$ cat config.mk
export PLATFORM = asap7
export DESIGN_NAME = mem_lsu
export DESIGN_NICKNAME = d
export VERILOG_FILES = /design/src/rtl/mem_lsu.sv
export SDC_FILE = /design/constraint.sdc
export NUM_CORES = 1
export LEC_CHECK = 0
export ABC_AREA = 1
export BUFFER_PORTS_ARGS = -buffer_cell BUFx2_ASAP7_75t_R
export CAP_MARGIN = 20
export CORE_MARGIN = 1
export CORE_UTILIZATION = 48
export CORNER = BC
export CTS_CLUSTER_SIZE = 12
export DETAILED_ROUTE_END_ITERATION = 10
export MAX_ROUTING_LAYER = M5
export PLACE_DENSITY_LB_ADDON = 0.08
export SLEW_MARGIN = 20
export SYNTH_ARGS = -nofsm -noshare
export SYNTH_HDL_FRONTEND = slang
export SYNTH_SLANG_ARGS = --single-unit
$ cat constraint.sdc
# times in ps, capacitances in fF
create_clock -name clk -period 195 [get_ports clk]
set_clock_uncertainty 5 [all_clocks]
set_input_delay 58.5 -clock clk [delete_from_list [all_inputs] [get_ports clk]]
set_output_delay 58.5 -clock clk [all_outputs]
set_load 2 [all_outputs]
$ cat src/rtl/mem_lsu.sv
// rtl/mem_lsu.sv - load/store initiator with alignment check, lane steering and load extension
module mem_lsu #(
  parameter int TIMEOUT_CYCLES = 0,
  parameter int CNT_W          = 16
) (
  input  logic        clk,
  input  logic        rst,
  input  logic        req,
  input  logic        req_we,
  input  logic [1:0]  req_size,
  input  logic        req_signed,
  input  logic [31:0] req_addr,
  input  logic [31:0] req_wdata,
  output logic        req_ready,
  output logic        resp_valid,
  output logic [31:0] resp_rdata,
  output logic        resp_err,
  output logic [31:0] dp_address,
  output logic [31:0] writedata,
  output logic [3:0]  byteenable,
  output logic        read_dp,
  output logic        write_dp,
  input  logic [31:0] dp_readdata,
  input  logic        stall
);

  typedef enum logic [1:0] {IDLE, ACCESS, RESP} state_t;

  state_t      state, state_nxt;
  logic        we_q, signed_q;
  logic [1:0]  size_q, lane_q;
  logic [CNT_W-1:0] cnt, cnt_nxt;

  logic        ready_nxt, valid_nxt, err_nxt, read_nxt, write_nxt;
  logic [31:0] rdata_nxt, addr_nxt, wdata_nxt;
  logic [3:0]  be_nxt;
  logic        bad_req;
  logic [31:0] shifted, ext_data;

  // Misaligned halves/words and the reserved size code never reach the memory
  assign bad_req = (req_size == 2'b11) ||
                   (req_size == 2'b01 && req_addr[0]) ||
                   (req_size == 2'b10 && req_addr[1:0] != 2'b00);

  // Move the addressed lane down to bit 0, then sign/zero-extend by size
  always_comb begin
    shifted  = dp_readdata >> {lane_q, 3'b000};
    ext_data = dp_readdata;
    case (size_q)
      2'b00:   ext_data = signed_q ? {{24{shifted[7]}}, shifted[7:0]}  : {24'h0, shifted[7:0]};
      2'b01:   ext_data = signed_q ? {{16{shifted[15]}}, shifted[15:0]} : {16'h0, shifted[15:0]};
      default: ext_data = dp_readdata;
    endcase
  end

  // Next-state and next-output logic; every output is registered below
  always_comb begin
    state_nxt = state;
    cnt_nxt   = cnt;
    valid_nxt = 1'b0;
    err_nxt   = 1'b0;
    rdata_nxt = 32'h0;
    read_nxt  = 1'b0;
    write_nxt = 1'b0;
    addr_nxt  = 32'h0;
    wdata_nxt = 32'h0;
    be_nxt    = 4'h0;
    case (state)
      IDLE: begin
        if (req) begin
          if (bad_req) begin
            state_nxt = RESP;
            valid_nxt = 1'b1;
            err_nxt   = 1'b1;
          end else begin
            state_nxt = ACCESS;
            cnt_nxt   = '0;
            read_nxt  = ~req_we;
            write_nxt = req_we;
            addr_nxt  = {req_addr[31:2], 2'b00};
            case (req_size)
              2'b00: begin
                be_nxt    = 4'b0001 << req_addr[1:0];
                wdata_nxt = {4{req_wdata[7:0]}};
              end
              2'b01: begin
                be_nxt    = 4'b0011 << req_addr[1:0];
                wdata_nxt = {2{req_wdata[15:0]}};
              end
              default: begin
                be_nxt    = 4'b1111;
                wdata_nxt = req_wdata;
              end
            endcase
          end
        end
      end
      ACCESS: begin
        if (!stall) begin
          state_nxt = RESP;
          valid_nxt = 1'b1;
          rdata_nxt = we_q ? 32'h0 : ext_data;
        end else begin
          cnt_nxt = cnt + CNT_W'(1);
          if (TIMEOUT_CYCLES != 0 && cnt_nxt == CNT_W'(TIMEOUT_CYCLES)) begin
            state_nxt = RESP;
            valid_nxt = 1'b1;
            err_nxt   = 1'b1;
          end else begin
            read_nxt  = read_dp;
            write_nxt = write_dp;
            addr_nxt  = dp_address;
            wdata_nxt = writedata;
            be_nxt    = byteenable;
          end
        end
      end
      default: state_nxt = IDLE;
    endcase
    ready_nxt = (state_nxt == IDLE);
  end

  // State, counter and registered outputs
  always_ff @(posedge clk or negedge rst) begin
    if (!rst) begin
      state      <= IDLE;
      cnt        <= '0;
      req_ready  <= 1'b1;
      resp_valid <= 1'b0;
      resp_rdata <= 32'h0;
      resp_err   <= 1'b0;
      dp_address <= 32'h0;
      writedata  <= 32'h0;
      byteenable <= 4'h0;
      read_dp    <= 1'b0;
      write_dp   <= 1'b0;
    end else begin
      state      <= state_nxt;
      cnt        <= cnt_nxt;
      req_ready  <= ready_nxt;
      resp_valid <= valid_nxt;
      resp_rdata <= rdata_nxt;
      resp_err   <= err_nxt;
      dp_address <= addr_nxt;
      writedata  <= wdata_nxt;
      byteenable <= be_nxt;
      read_dp    <= read_nxt;
      write_dp   <= write_nxt;
    end
  end

  // Request fields needed after acceptance (load extension and lane select)
  always_ff @(posedge clk or negedge rst) begin
    if (!rst) begin
      we_q     <= 1'b0;
      signed_q <= 1'b0;
      size_q   <= 2'b00;
      lane_q   <= 2'b00;
    end else if (state == IDLE && req) begin
      we_q     <= req_we;
      signed_q <= req_signed;
      size_q   <= req_size;
      lane_q   <= req_addr[1:0];
    end
  end

endmodule

==> results of run 1 <==
## what timing repair did
| item | CTS | global route |
|---|---|---|
| gates cloned | 0 | 0 |
| resized for setup | 0 | 1 |
| hold endpoints to repair | 0 | 0 |
| pin swaps | 0 | 1 |
| endpoints found under the setup margin | 1 | 33 |
| setup buffers | 1 | 13 |
## Yosys cell counts
cell type / n
INVx2: 7
AOI21x1: 35
BUFx2: 23
OA211x2: 9
TIEHIx1: 1
OR2x2: 2
NAND2x1: 41
BUFx3: 9
OA21x2: 24
OAI21x1: 11
TIELOx1: 1
INVx1: 173
BUFx6f: 4
NOR2x1: 39
NOR2x2: 4
NAND2x2: 1
BUFx12f: 2
INVx3: 1
OAI22x1: 83
AND3x1: 3
AO21x1: 30
AND4x1: 1
AND2x2: 10
NOR3x1: 1
DFFASRHQNx1: 110
## how the worst max path moves through the flow
| stage | start | end | slack [ps] | depth (start not counted) |
|---|---|---|---|---|
| 2_1_floorplan | req_size[1] | writedata[10] | 2 | 9 |
| 3_3_place_gp | req_size[0] | writedata[27] | -5 | 8 |
| 3_5_place_dp | req_size[0] | writedata[27] | -8 | 8 |
| 4_1_cts | lane_q[0] | resp_rdata[16] | 0.7 | 5 |
| 5_1_grt | writedata[20] | writedata[20] | -0.2 | 2 |
| 6_report | writedata[8] | writedata[8] | 4 | 2 |
## routing by layer
metal | wire [um] | up-vias
M1 | - | 2521
M2 | 710 | 3527
M3 | 992 | 421
M4 | 164 | 116
M5 | 118 | 0
M6 | 0 | 0
M7 | 0 | -
## per-stage QoR
step / hold slack (ps) / instance area [sq um] / utilization, % / setup TNS [ps] / power (W)
finish: 7.93 / 113 / 64.0 / 0 / 0.00216
floorplan: 27.7 / 91.1 / - / 0 / 0.00143
CTS: 6.69 / 112 / 63.3 / 0 / 0.00214
global placement: 34.1 / 110 / 62.2 / -142 / 0.00163
detailed placement: 33.9 / 110 / 62.2 / -272 / 0.00165
global route: 5.15 / 113 / 64.0 / -0.174 / 0.00224
## power breakdown
part	switching, W	internal [W]	leakage, nW	total [W]
registers	0.0000608	0.000639	11.3	0.000699
logic	0.000574	0.000382	37.4	0.000956
clock network	0.000285	0.000221	1.55	0.000505
## flip-flops by register name (all words and copies together) (netlist names), 2 cells and up
| signal | flops |
|---|---|
| lane_q | 2 |
| byteenable | 4 |
| resp_rdata | 32 |
| writedata | 32 |
| size_q | 2 |
| dp_address | 30 |
## layout make-up
cell class / instances / area [sq um] / area share, %
flip-flops and latches: 110 / 41.7 / 36.9
multi-input cells: 294 / 32.9 / 29.1
repair buffers: 260 / 20.6 / 18.3
inverters: 181 / 8.06 / 7.14
tie cells: 112 / 4.90 / 4.34
well taps: 98 / 2.86 / 2.53
clock buffers: 13 / 1.63 / 1.45
clock inverters: 3 / 0.277 / 0.245
## worst register-to-register path, stage by stage (launching register included)
cell and delay, ps:
DFFASRHQNx1 60, INVx1 17, BUFx3 31, AO21x1 33, OAI22x1 11, AOI21x1 10, AOI21x1 10
## cell families (layout without fill, tap and decap cells)
logic type,after synthesis,in the layout,synth area share [%]
DFF,110,110,48.3
buffers and inverters,219,457,13.5
AOI/OAI and AO/OA,192,192,27.3
other,2,112,0.101
and+or+nand+nor,102,102,10.8
## cell usage in the layout (no fill, tap or decap)
cell / instances
AND2x2: 10
AND3x1: 3
AND4x1: 1
AO21x1: 30
AOI21x1: 35
BUFx12: 2
BUFx2: 206
BUFx3: 40
BUFx4: 9
BUFx6f: 15
BUFx8: 1
DFFASRHQNx1: 110
INVx1: 172
INVx2: 8
INVx3: 1
INVx4: 2
INVx5: 1
NAND2x1: 41
NAND2x2: 1
NOR2x1: 39
NOR2x2: 4
NOR3x1: 1
OA211x2: 9
OA21x2: 24
OAI21x1: 11
OAI22x1: 83
OR2x2: 2
TIEHIx1: 110
TIELOx1: 2
==> flow_metrics.tcl, run 1 <==
set metrics [dict create \
    worstPathArrival_ps 127 \
    wl_per_cell_um 1.85 \
    path_cells "INVx1 > BUFx2" \
    htreeDepth 3 \
    period_needed_ps 191 \
    grt_start_max_net_pins 40 \
    cts_made_buffers 9 \
    critical_path.slowest_cell "DFFASRHQNx1" \
    clk_latency_ps 50 \
    wl_mm 1.99 \
    r2r-start "lane_q[0]" \
    gp_congestion 0.688 \
    worstPathMaxFanout 2 \
    ir_drop_mv 5.61 \
    maxSlewViolCount 0 \
    p_per_area_nw_per_um2 19100 \
    io_buffers 206 \
    cts_buffer_depth 2 \
    worstSetupPathType "reg2out" \
    n_antenna_cell 0 \
    nets 1072 \
    slew_headroom_pct 70.0 \
    setup_viol 0 \
    ioPinCount 209 \
    gr-usage-all-layers_pct 13.4 \
    cp_top_family "flip-flops" \
    pre_cts_slack_ps -8.11 \
    busiest_layer "M2" \
    tightest_slew_ps 95.9 \
    rr_worst_depth 6 \
    status "completed" \
    die_y_um 15.4 \
    grt_overflow 0 \
    synth_top_cell_area_share_pct 48.3 \
    min_period_over_period_pct 97.9 \
    finalHoldViolCount 0 \
    setup_ws_ps 4.10 \
    grt_pass1_vias 6523 \
    area_growth_pct 30.9 \
    dp_hpwl_mm 1.59 \
    max_stage_delay_ps 51 \
    num_vias 6585 \
    fillers 1030 \
    r2r-end "resp_rdata[10]" \
    r2r_slack_ps 5 \
    root_buffer "BUFx4" \
    yosys.cell_types.count 25 \
    ys_seq_area_share_pct 48.3 \
    syn_inst 625 \
    drive_gt1_share_pct 34.4 \
    dpl.cell_count 1042 \
    leakage_nw 50.3 \
    syn_avg_cell_area_sq_um 0.138 \
    globalRoutem4Util_pct 2.95 \
    critPathBufInv 2 \
    stdcell_count 1071 \
    yosysWarningCount 1 \
    synth_top_area_cell "DFFASRHQNx1" \
    synth_area_sq_um 86.3 \
    clock.fmax_mhz 5240 \
    drc_errors 0 \
    firstDrtPassIters 4 \
    ant_nets 0 \
    grt_use_m3_pct 20.5 \
    drtIter0Drc 171 \
    min_path_type "in2async" \
    fp.coreArea_sq_um 176 \
    vias_per_cell 6.15 \
    ys_seq_elements 110 \
    die-area_sq_um 237 \
    std_cell_rows 49 \
    cts_tree "done" \
    critPathRequiredTime_ps 132 \
    cts.sinks 110 \
    startpoint_type "register" \
    initial_utilization_pct 48.9 \
    m2_usage_pct 22.3 \
    synthTopCellsByArea "DFFASRHQNx1, OAI22x1, INVx1" \
    grt_pass1_wl_mm 3.17 \
    rsz0062_at_grt "true" \
    critPathCaptureType "primary output" \
    maxCapViolations 0 \
    ctsHoldBuffers 0 \
    die_x_um 15.4 \
    clk_pin_slew_ps 24 \
]
No activity file was read; power rests on OpenSTA's default activity.
==> run 2, diff against run 1 <==
--- a/config.mk
+++ b/config.mk
@@ -8,13 +8,14 @@
 export ABC_AREA = 1
 export BUFFER_PORTS_ARGS = -buffer_cell BUFx2_ASAP7_75t_R
 export CAP_MARGIN = 20
-export CORE_MARGIN = 1
+export CORE_MARGIN = 1.2
 export CORE_UTILIZATION = 48
 export CORNER = BC
 export CTS_CLUSTER_SIZE = 12
 export DETAILED_ROUTE_END_ITERATION = 10
 export MAX_ROUTING_LAYER = M5
 export PLACE_DENSITY_LB_ADDON = 0.08
+export RECOVER_POWER = 100
 export SLEW_MARGIN = 20
 export SYNTH_ARGS = -nofsm -noshare
 export SYNTH_HDL_FRONTEND = slang
==> run 2 against run 1 <==
Compared with the run above:
- die area up 5.3%
- count of clock-buffer cells in the layout decreased by 3
- worst hold slack got worse by 3.7 ps
- sequential power about the same
- sequential cell count stayed put
- cell area fell by 0.10%
- first-iteration DRC count down 33%
- global-route usage is 0.61 points lower
- critical path depth increased by 4
- critical endpoint is now writedata[23]
- largest cell class unchanged
==> flow_metrics.tcl, run 2 (synthesis gave the netlist of run 1 again) <==
set metrics [dict create \
    status "completed" \
    maxCapViolations 0 \
    r2r-start "resp_valid" \
    stdcell_count 1077 \
    ioPinCount 209 \
    cts_made_buffers 9 \
    worstPathMaxFanout 18 \
    ctsHoldBuffers 0 \
    htreeDepth 3 \
    worstSetupPathType "reg2reg" \
    initial_utilization_pct 48.9 \
    rsz0062_at_grt "false" \
    r2r-end "writedata[23]" \
    num_vias 6627 \
    final_common_cell "BUFx2" \
    slew_headroom_pct 65.2 \
    reg_top3 "resp_rdata x32, writedata x32, dp_address x30" \
    fp.coreArea_sq_um 176 \
    clk_pin_slew_ps 24 \
    gr-usage-all-layers_pct 12.8 \
    period_needed_ps 191 \
    std_cell_rows 49 \
    io_buffers 206 \
    rr_worst_depth 6 \
    setup_viol 0 \
    ant_nets 0 \
    grt_start_max_net_pins 32 \
    crit_start "resp_valid" \
    vias_per_cell 6.15 \
    n_antenna_cell 0 \
    min_path_type "in2async" \
    finalHoldViolCount 0 \
    wl_mm 1.99 \
    ir_drop_mv 5.87 \
    drtIter0Drc 114 \
    nets 1078 \
    placed_cell_area_sq_um 110 \
    cts_buffer_depth 2 \
    die_y_um 15.8 \
    tightest_slew_ps 112 \
    dpl.cell_count 1043 \
    area_growth_pct 30.7 \
    min_period_over_period_pct 98.1 \
    critPathCaptureType "register" \
    die-area_sq_um 250 \
    cts.sinks 110 \
    die_x_um 15.8 \
    cts_tree "done" \
    grt_pass1_vias 6525 \
    critPathRequiredTime_ps 226 \
    final_cell_mix "BUFx2, INVx1, DFFASRHQNx1, TIEHIx1, OAI22x1" \
    dp_hpwl_mm 1.61 \
    fin_area_sq_um 113 \
    multi_input_area_sq_um 32.9 \
    wl_per_cell_um 1.85 \
    r2r_slack_ps 4 \
    root_buffer "BUFx4" \
    clk_latency_ps 50 \
    grt_pass1_wl_mm 3.14 \
    maxSlewViolCount 0 \
    drc_errors 0 \
    fillers 1026 \
    worstPathArrival_ps 223 \
    p_per_area_nw_per_um2 18400 \
    grt_overflow 0 \
    firstDrtPassIters 4 \
    gp_congestion 0.656 \
    startpoint_type "register" \
    clock.fmax_mhz 5230 \
    seqCellArea_sq_um 41.7 \
    crit_end "writedata[23]" \
    leakage_nw 49.9 \
    hold-worst-slack_ps 4.24 \
    drive_gt1_share_pct 34.8 \
]
==> run 2: cell count changes in the layout (fill, tap and decap cells not counted), sizes merged <==
cell and change:
BUF +3, INV +2, CKINVDC +1
==> run 2: how the worst min path moves through the flow <==
stage	startpoint	end	slack [ps]
after global routing	rst	resp_rdata[26]	0.3
after global placement	dp_address[10]	dp_address[10]	34
after detailed placement	writedata[8]	writedata[8]	34
final	rst	resp_rdata[26]	4
after CTS	rst	resp_rdata[26]	4
after floorplan	rst	req_ready	28
==> run 2: critical path, stage by stage (launching register included) <==
cell and delay (ps):
DFFASRHQNx1 46, BUFx2 19, AND3x1 23, INVx2 7
OR2x2 23, BUFx4f 25, OAI22x1 15
==> run 2: what timing repair did <==
| action | CTS | global route |
|---|---|---|
| setup buffers | 1 | 17 |
| pin swaps | 0 | 0 |
| setup endpoints to repair | 1 | 33 |
| resized for setup | 0 | 1 |
| endpoints found under the hold margin | 0 | 0 |
==> run 2: cell type report <==
class	count	share of cell area (%)
Inverter	181	7.15
Tap cell	98	2.53
Clock inverter	6	0.659
Tie cell	112	4.34
Sequential cell	110	37.0
Multi-Input combinational cell	294	29.2
Clock buffer	10	0.879
Timing Repair Buffer	266	18.3
==> run 2: per-layer routing <==
layer / part of all wire (%) / routed length [um] / vias up / GRT usage (%)
M7: 0 / 0 / - / -
M6: 0 / 0 / 0 / -
M5: 7.0 / 140 / 0 / 4.41
M4: 9.5 / 190 / 118 / 2.99
M3: 48 / 961 / 422 / 19.6
M2: 35 / 702 / 3554 / 21.1
M1: - / - / 2533 / -
==> run 2: power by group <==
part | internal [W] | leakage (nW) | switching [W]
registers | 0.000639 | 11.3 | 0.0000576
clock network | 0.000140 | 1.13 | 0.000295
logic | 0.000374 | 37.4 | 0.000576
==> run 2: through the flow <==
stage	setup TNS [ps]	total power, W	util (%)	setup slack, ps
CTS	0	0.00208	63.3	3.39
finish	0	0.00208	63.9	3.73
detailed placement	-234	0.00165	62.3	-7.25
floorplan	0	0.00143	-	1.94
global placement	-6.79	0.00164	62.3	-1.21
global route	0	0.00216	63.9	0.0315
==> run 3, diff against run 2 <==
--- a/config.mk
+++ b/config.mk
@@ -13,7 +13,6 @@
 export CORNER = BC
 export CTS_CLUSTER_SIZE = 12
 export DETAILED_ROUTE_END_ITERATION = 10
-export MAX_ROUTING_LAYER = M5
 export PLACE_DENSITY_LB_ADDON = 0.08
 export RECOVER_POWER = 100
 export SLEW_MARGIN = 20
==> run 3 against run 2 <==
Compared with the run above:
- register-to-register slack gained 2 ps
- final cell count down 0.65%
- sequential cell count did not move
- critical path depth shrank 4
- cell area down 0.34%
- worst hold slack improved by 2.0 ps
- worst setup slack better by 1.9 ps
- global-route usage fell by 3.0 points
- utilization shrank 0.21 points
- largest power group unchanged
- combinational power down 0.5%
==> flow_metrics.tcl, run 3 (synthesis gave the netlist of run 1 again) <==
set metrics [dict create \
    min_path_type "in2async" \
    gp_congestion 0.585 \
    clk_pin_slew_ps 23 \
    clk_latency_ps 50 \
    drtIter0Drc 134 \
    vias_per_cell 6.11 \
    critPathRequiredTime_ps 132 \
    final_common_cell "BUFx2" \
    worstSetupPathType "reg2out" \
    tightest_slew_ps 91.1 \
    reg_top3 "resp_rdata x32, writedata x32, dp_address x30" \
    cts_tree "done" \
    nets 1072 \
    finalHoldViolCount 0 \
    num_vias 6539 \
    cts_made_buffers 9 \
    fillers 997 \
    slew_headroom_pct 71.5 \
    wl_per_cell_um 1.86 \
    drive_gt1_share_pct 34.4 \
    maxCapViolations 0 \
    critPathCaptureType "primary output" \
    die_x_um 15.8 \
    rsz0062_at_grt "true" \
    r2r_slack_ps 6 \
    clock.fmax_mhz 5280 \
    htreeDepth 3 \
    seqCellArea_sq_um 41.7 \
    dpl.cell_count 1044 \
    fp.coreArea_sq_um 176 \
    grt_start_max_net_pins 32 \
    wl_mm 1.99 \
    std_cell_rows 49 \
    r2r-end "writedata[26]" \
    rr_worst_depth 6 \
    worstPathArrival_ps 126 \
    grt_pass1_wl_mm 3.14 \
    ir_drop_mv 5.34 \
    io_buffers 206 \
    firstDrtPassIters 4 \
    area_growth_pct 30.3 \
    n_antenna_cell 0 \
    stdcell_count 1070 \
    die_y_um 15.8 \
    drc_errors 0 \
    cts_buffer_depth 2 \
    setup_viol 0 \
    p_per_area_nw_per_um2 18800 \
    ioPinCount 209 \
    multi_input_area_sq_um 32.9 \
    min_period_over_period_pct 97.1 \
    die-area_sq_um 250 \
    startpoint_type "register" \
    status "completed" \
    initial_utilization_pct 48.9 \
    gr-usage-all-layers_pct 9.77 \
    grt_overflow 0 \
    hold-worst-slack_ps 6.26 \
    period_needed_ps 189 \
    root_buffer "BUFx4" \
    worstPathMaxFanout 2 \
    grt_pass1_vias 6438 \
    r2r-start "resp_valid" \
    dp_hpwl_mm 1.62 \
    ant_nets 0 \
    leakage_nw 49.2 \
    final_cell_mix "BUFx2, INVx1, DFFASRHQNx1, TIEHIx1, OAI22x1" \
    cts.sinks 110 \
    maxSlewViolCount 0 \
]
## run 3: worst max path at each step
stage                                to          from  depth (start not counted)
after floorplan           writedata[10]   req_size[1]                          9
after global placement    writedata[28]   req_size[0]                          8
after detailed placement  writedata[24]   req_addr[0]                          8
after CTS                  writedata[4]  writedata[4]                          2
after global routing       writedata[4]  writedata[4]                          2
final                      writedata[8]  writedata[8]                          2
## run 3: worst max-delay path, cell delays in order, from the launching register on
cell,delay [ps]
DFFASRHQNx1,49
INVx1,9
BUFx2,17
## run 3: through the flow
step           setup slack [ps]  TNS, ps  area, sq um  total power, W  util [%]
2_1_floorplan              1.94        0         91.1         0.00143         -
3_3_place_gp              -1.01    -3.64          110         0.00164      62.3
3_5_place_dp              -5.65     -118          110         0.00165      62.3
4_1_cts                   0.904        0          112         0.00212      63.5
5_1_grt                  -0.742   -0.742          112         0.00219      63.7
6_report                   5.60        0          112         0.00211      63.7
## run 3: final cells by class
cell class | instances | share of cell area, %
timing repair buffer | 260 | 17.9
tap | 98 | 2.54
clock buffer | 10 | 1.02
sequential | 110 | 37.1
clock inverter | 5 | 0.648
tie | 112 | 4.36
multi-input combinational | 294 | 29.2
inverter | 181 | 7.17
## run 3: what timing repair did
item                                    4_1_cts  5_1_grt
pin swaps                                     0        0
hold buffers                                  0        0
setup buffers                                 1       10
endpoints found under the setup margin        1       33
resized for setup                             0        3
## run 3: power breakdown
group	switching (W)	internal (W)	leakage (nW)	total (W)
clock	0.000300	0.000168	1.32	0.000468
sequential	0.0000581	0.000639	11.3	0.000697
combinational	0.000575	0.000370	36.5	0.000945
## run 3: layer usage
metal | wire length, um | share of wire, % | global-route usage, % | vias up
M1 | - | - | - | 2520
M2 | 662 | 33 | 20.3 | 3488
M3 | 982 | 49 | 20.1 | 407
M4 | 228 | 11 | 4.17 | 124
M5 | 118 | 5.9 | 3.33 | 0
M6 | 0 | 0 | 0 | 0
M7 | 0 | 0 | 0 | -
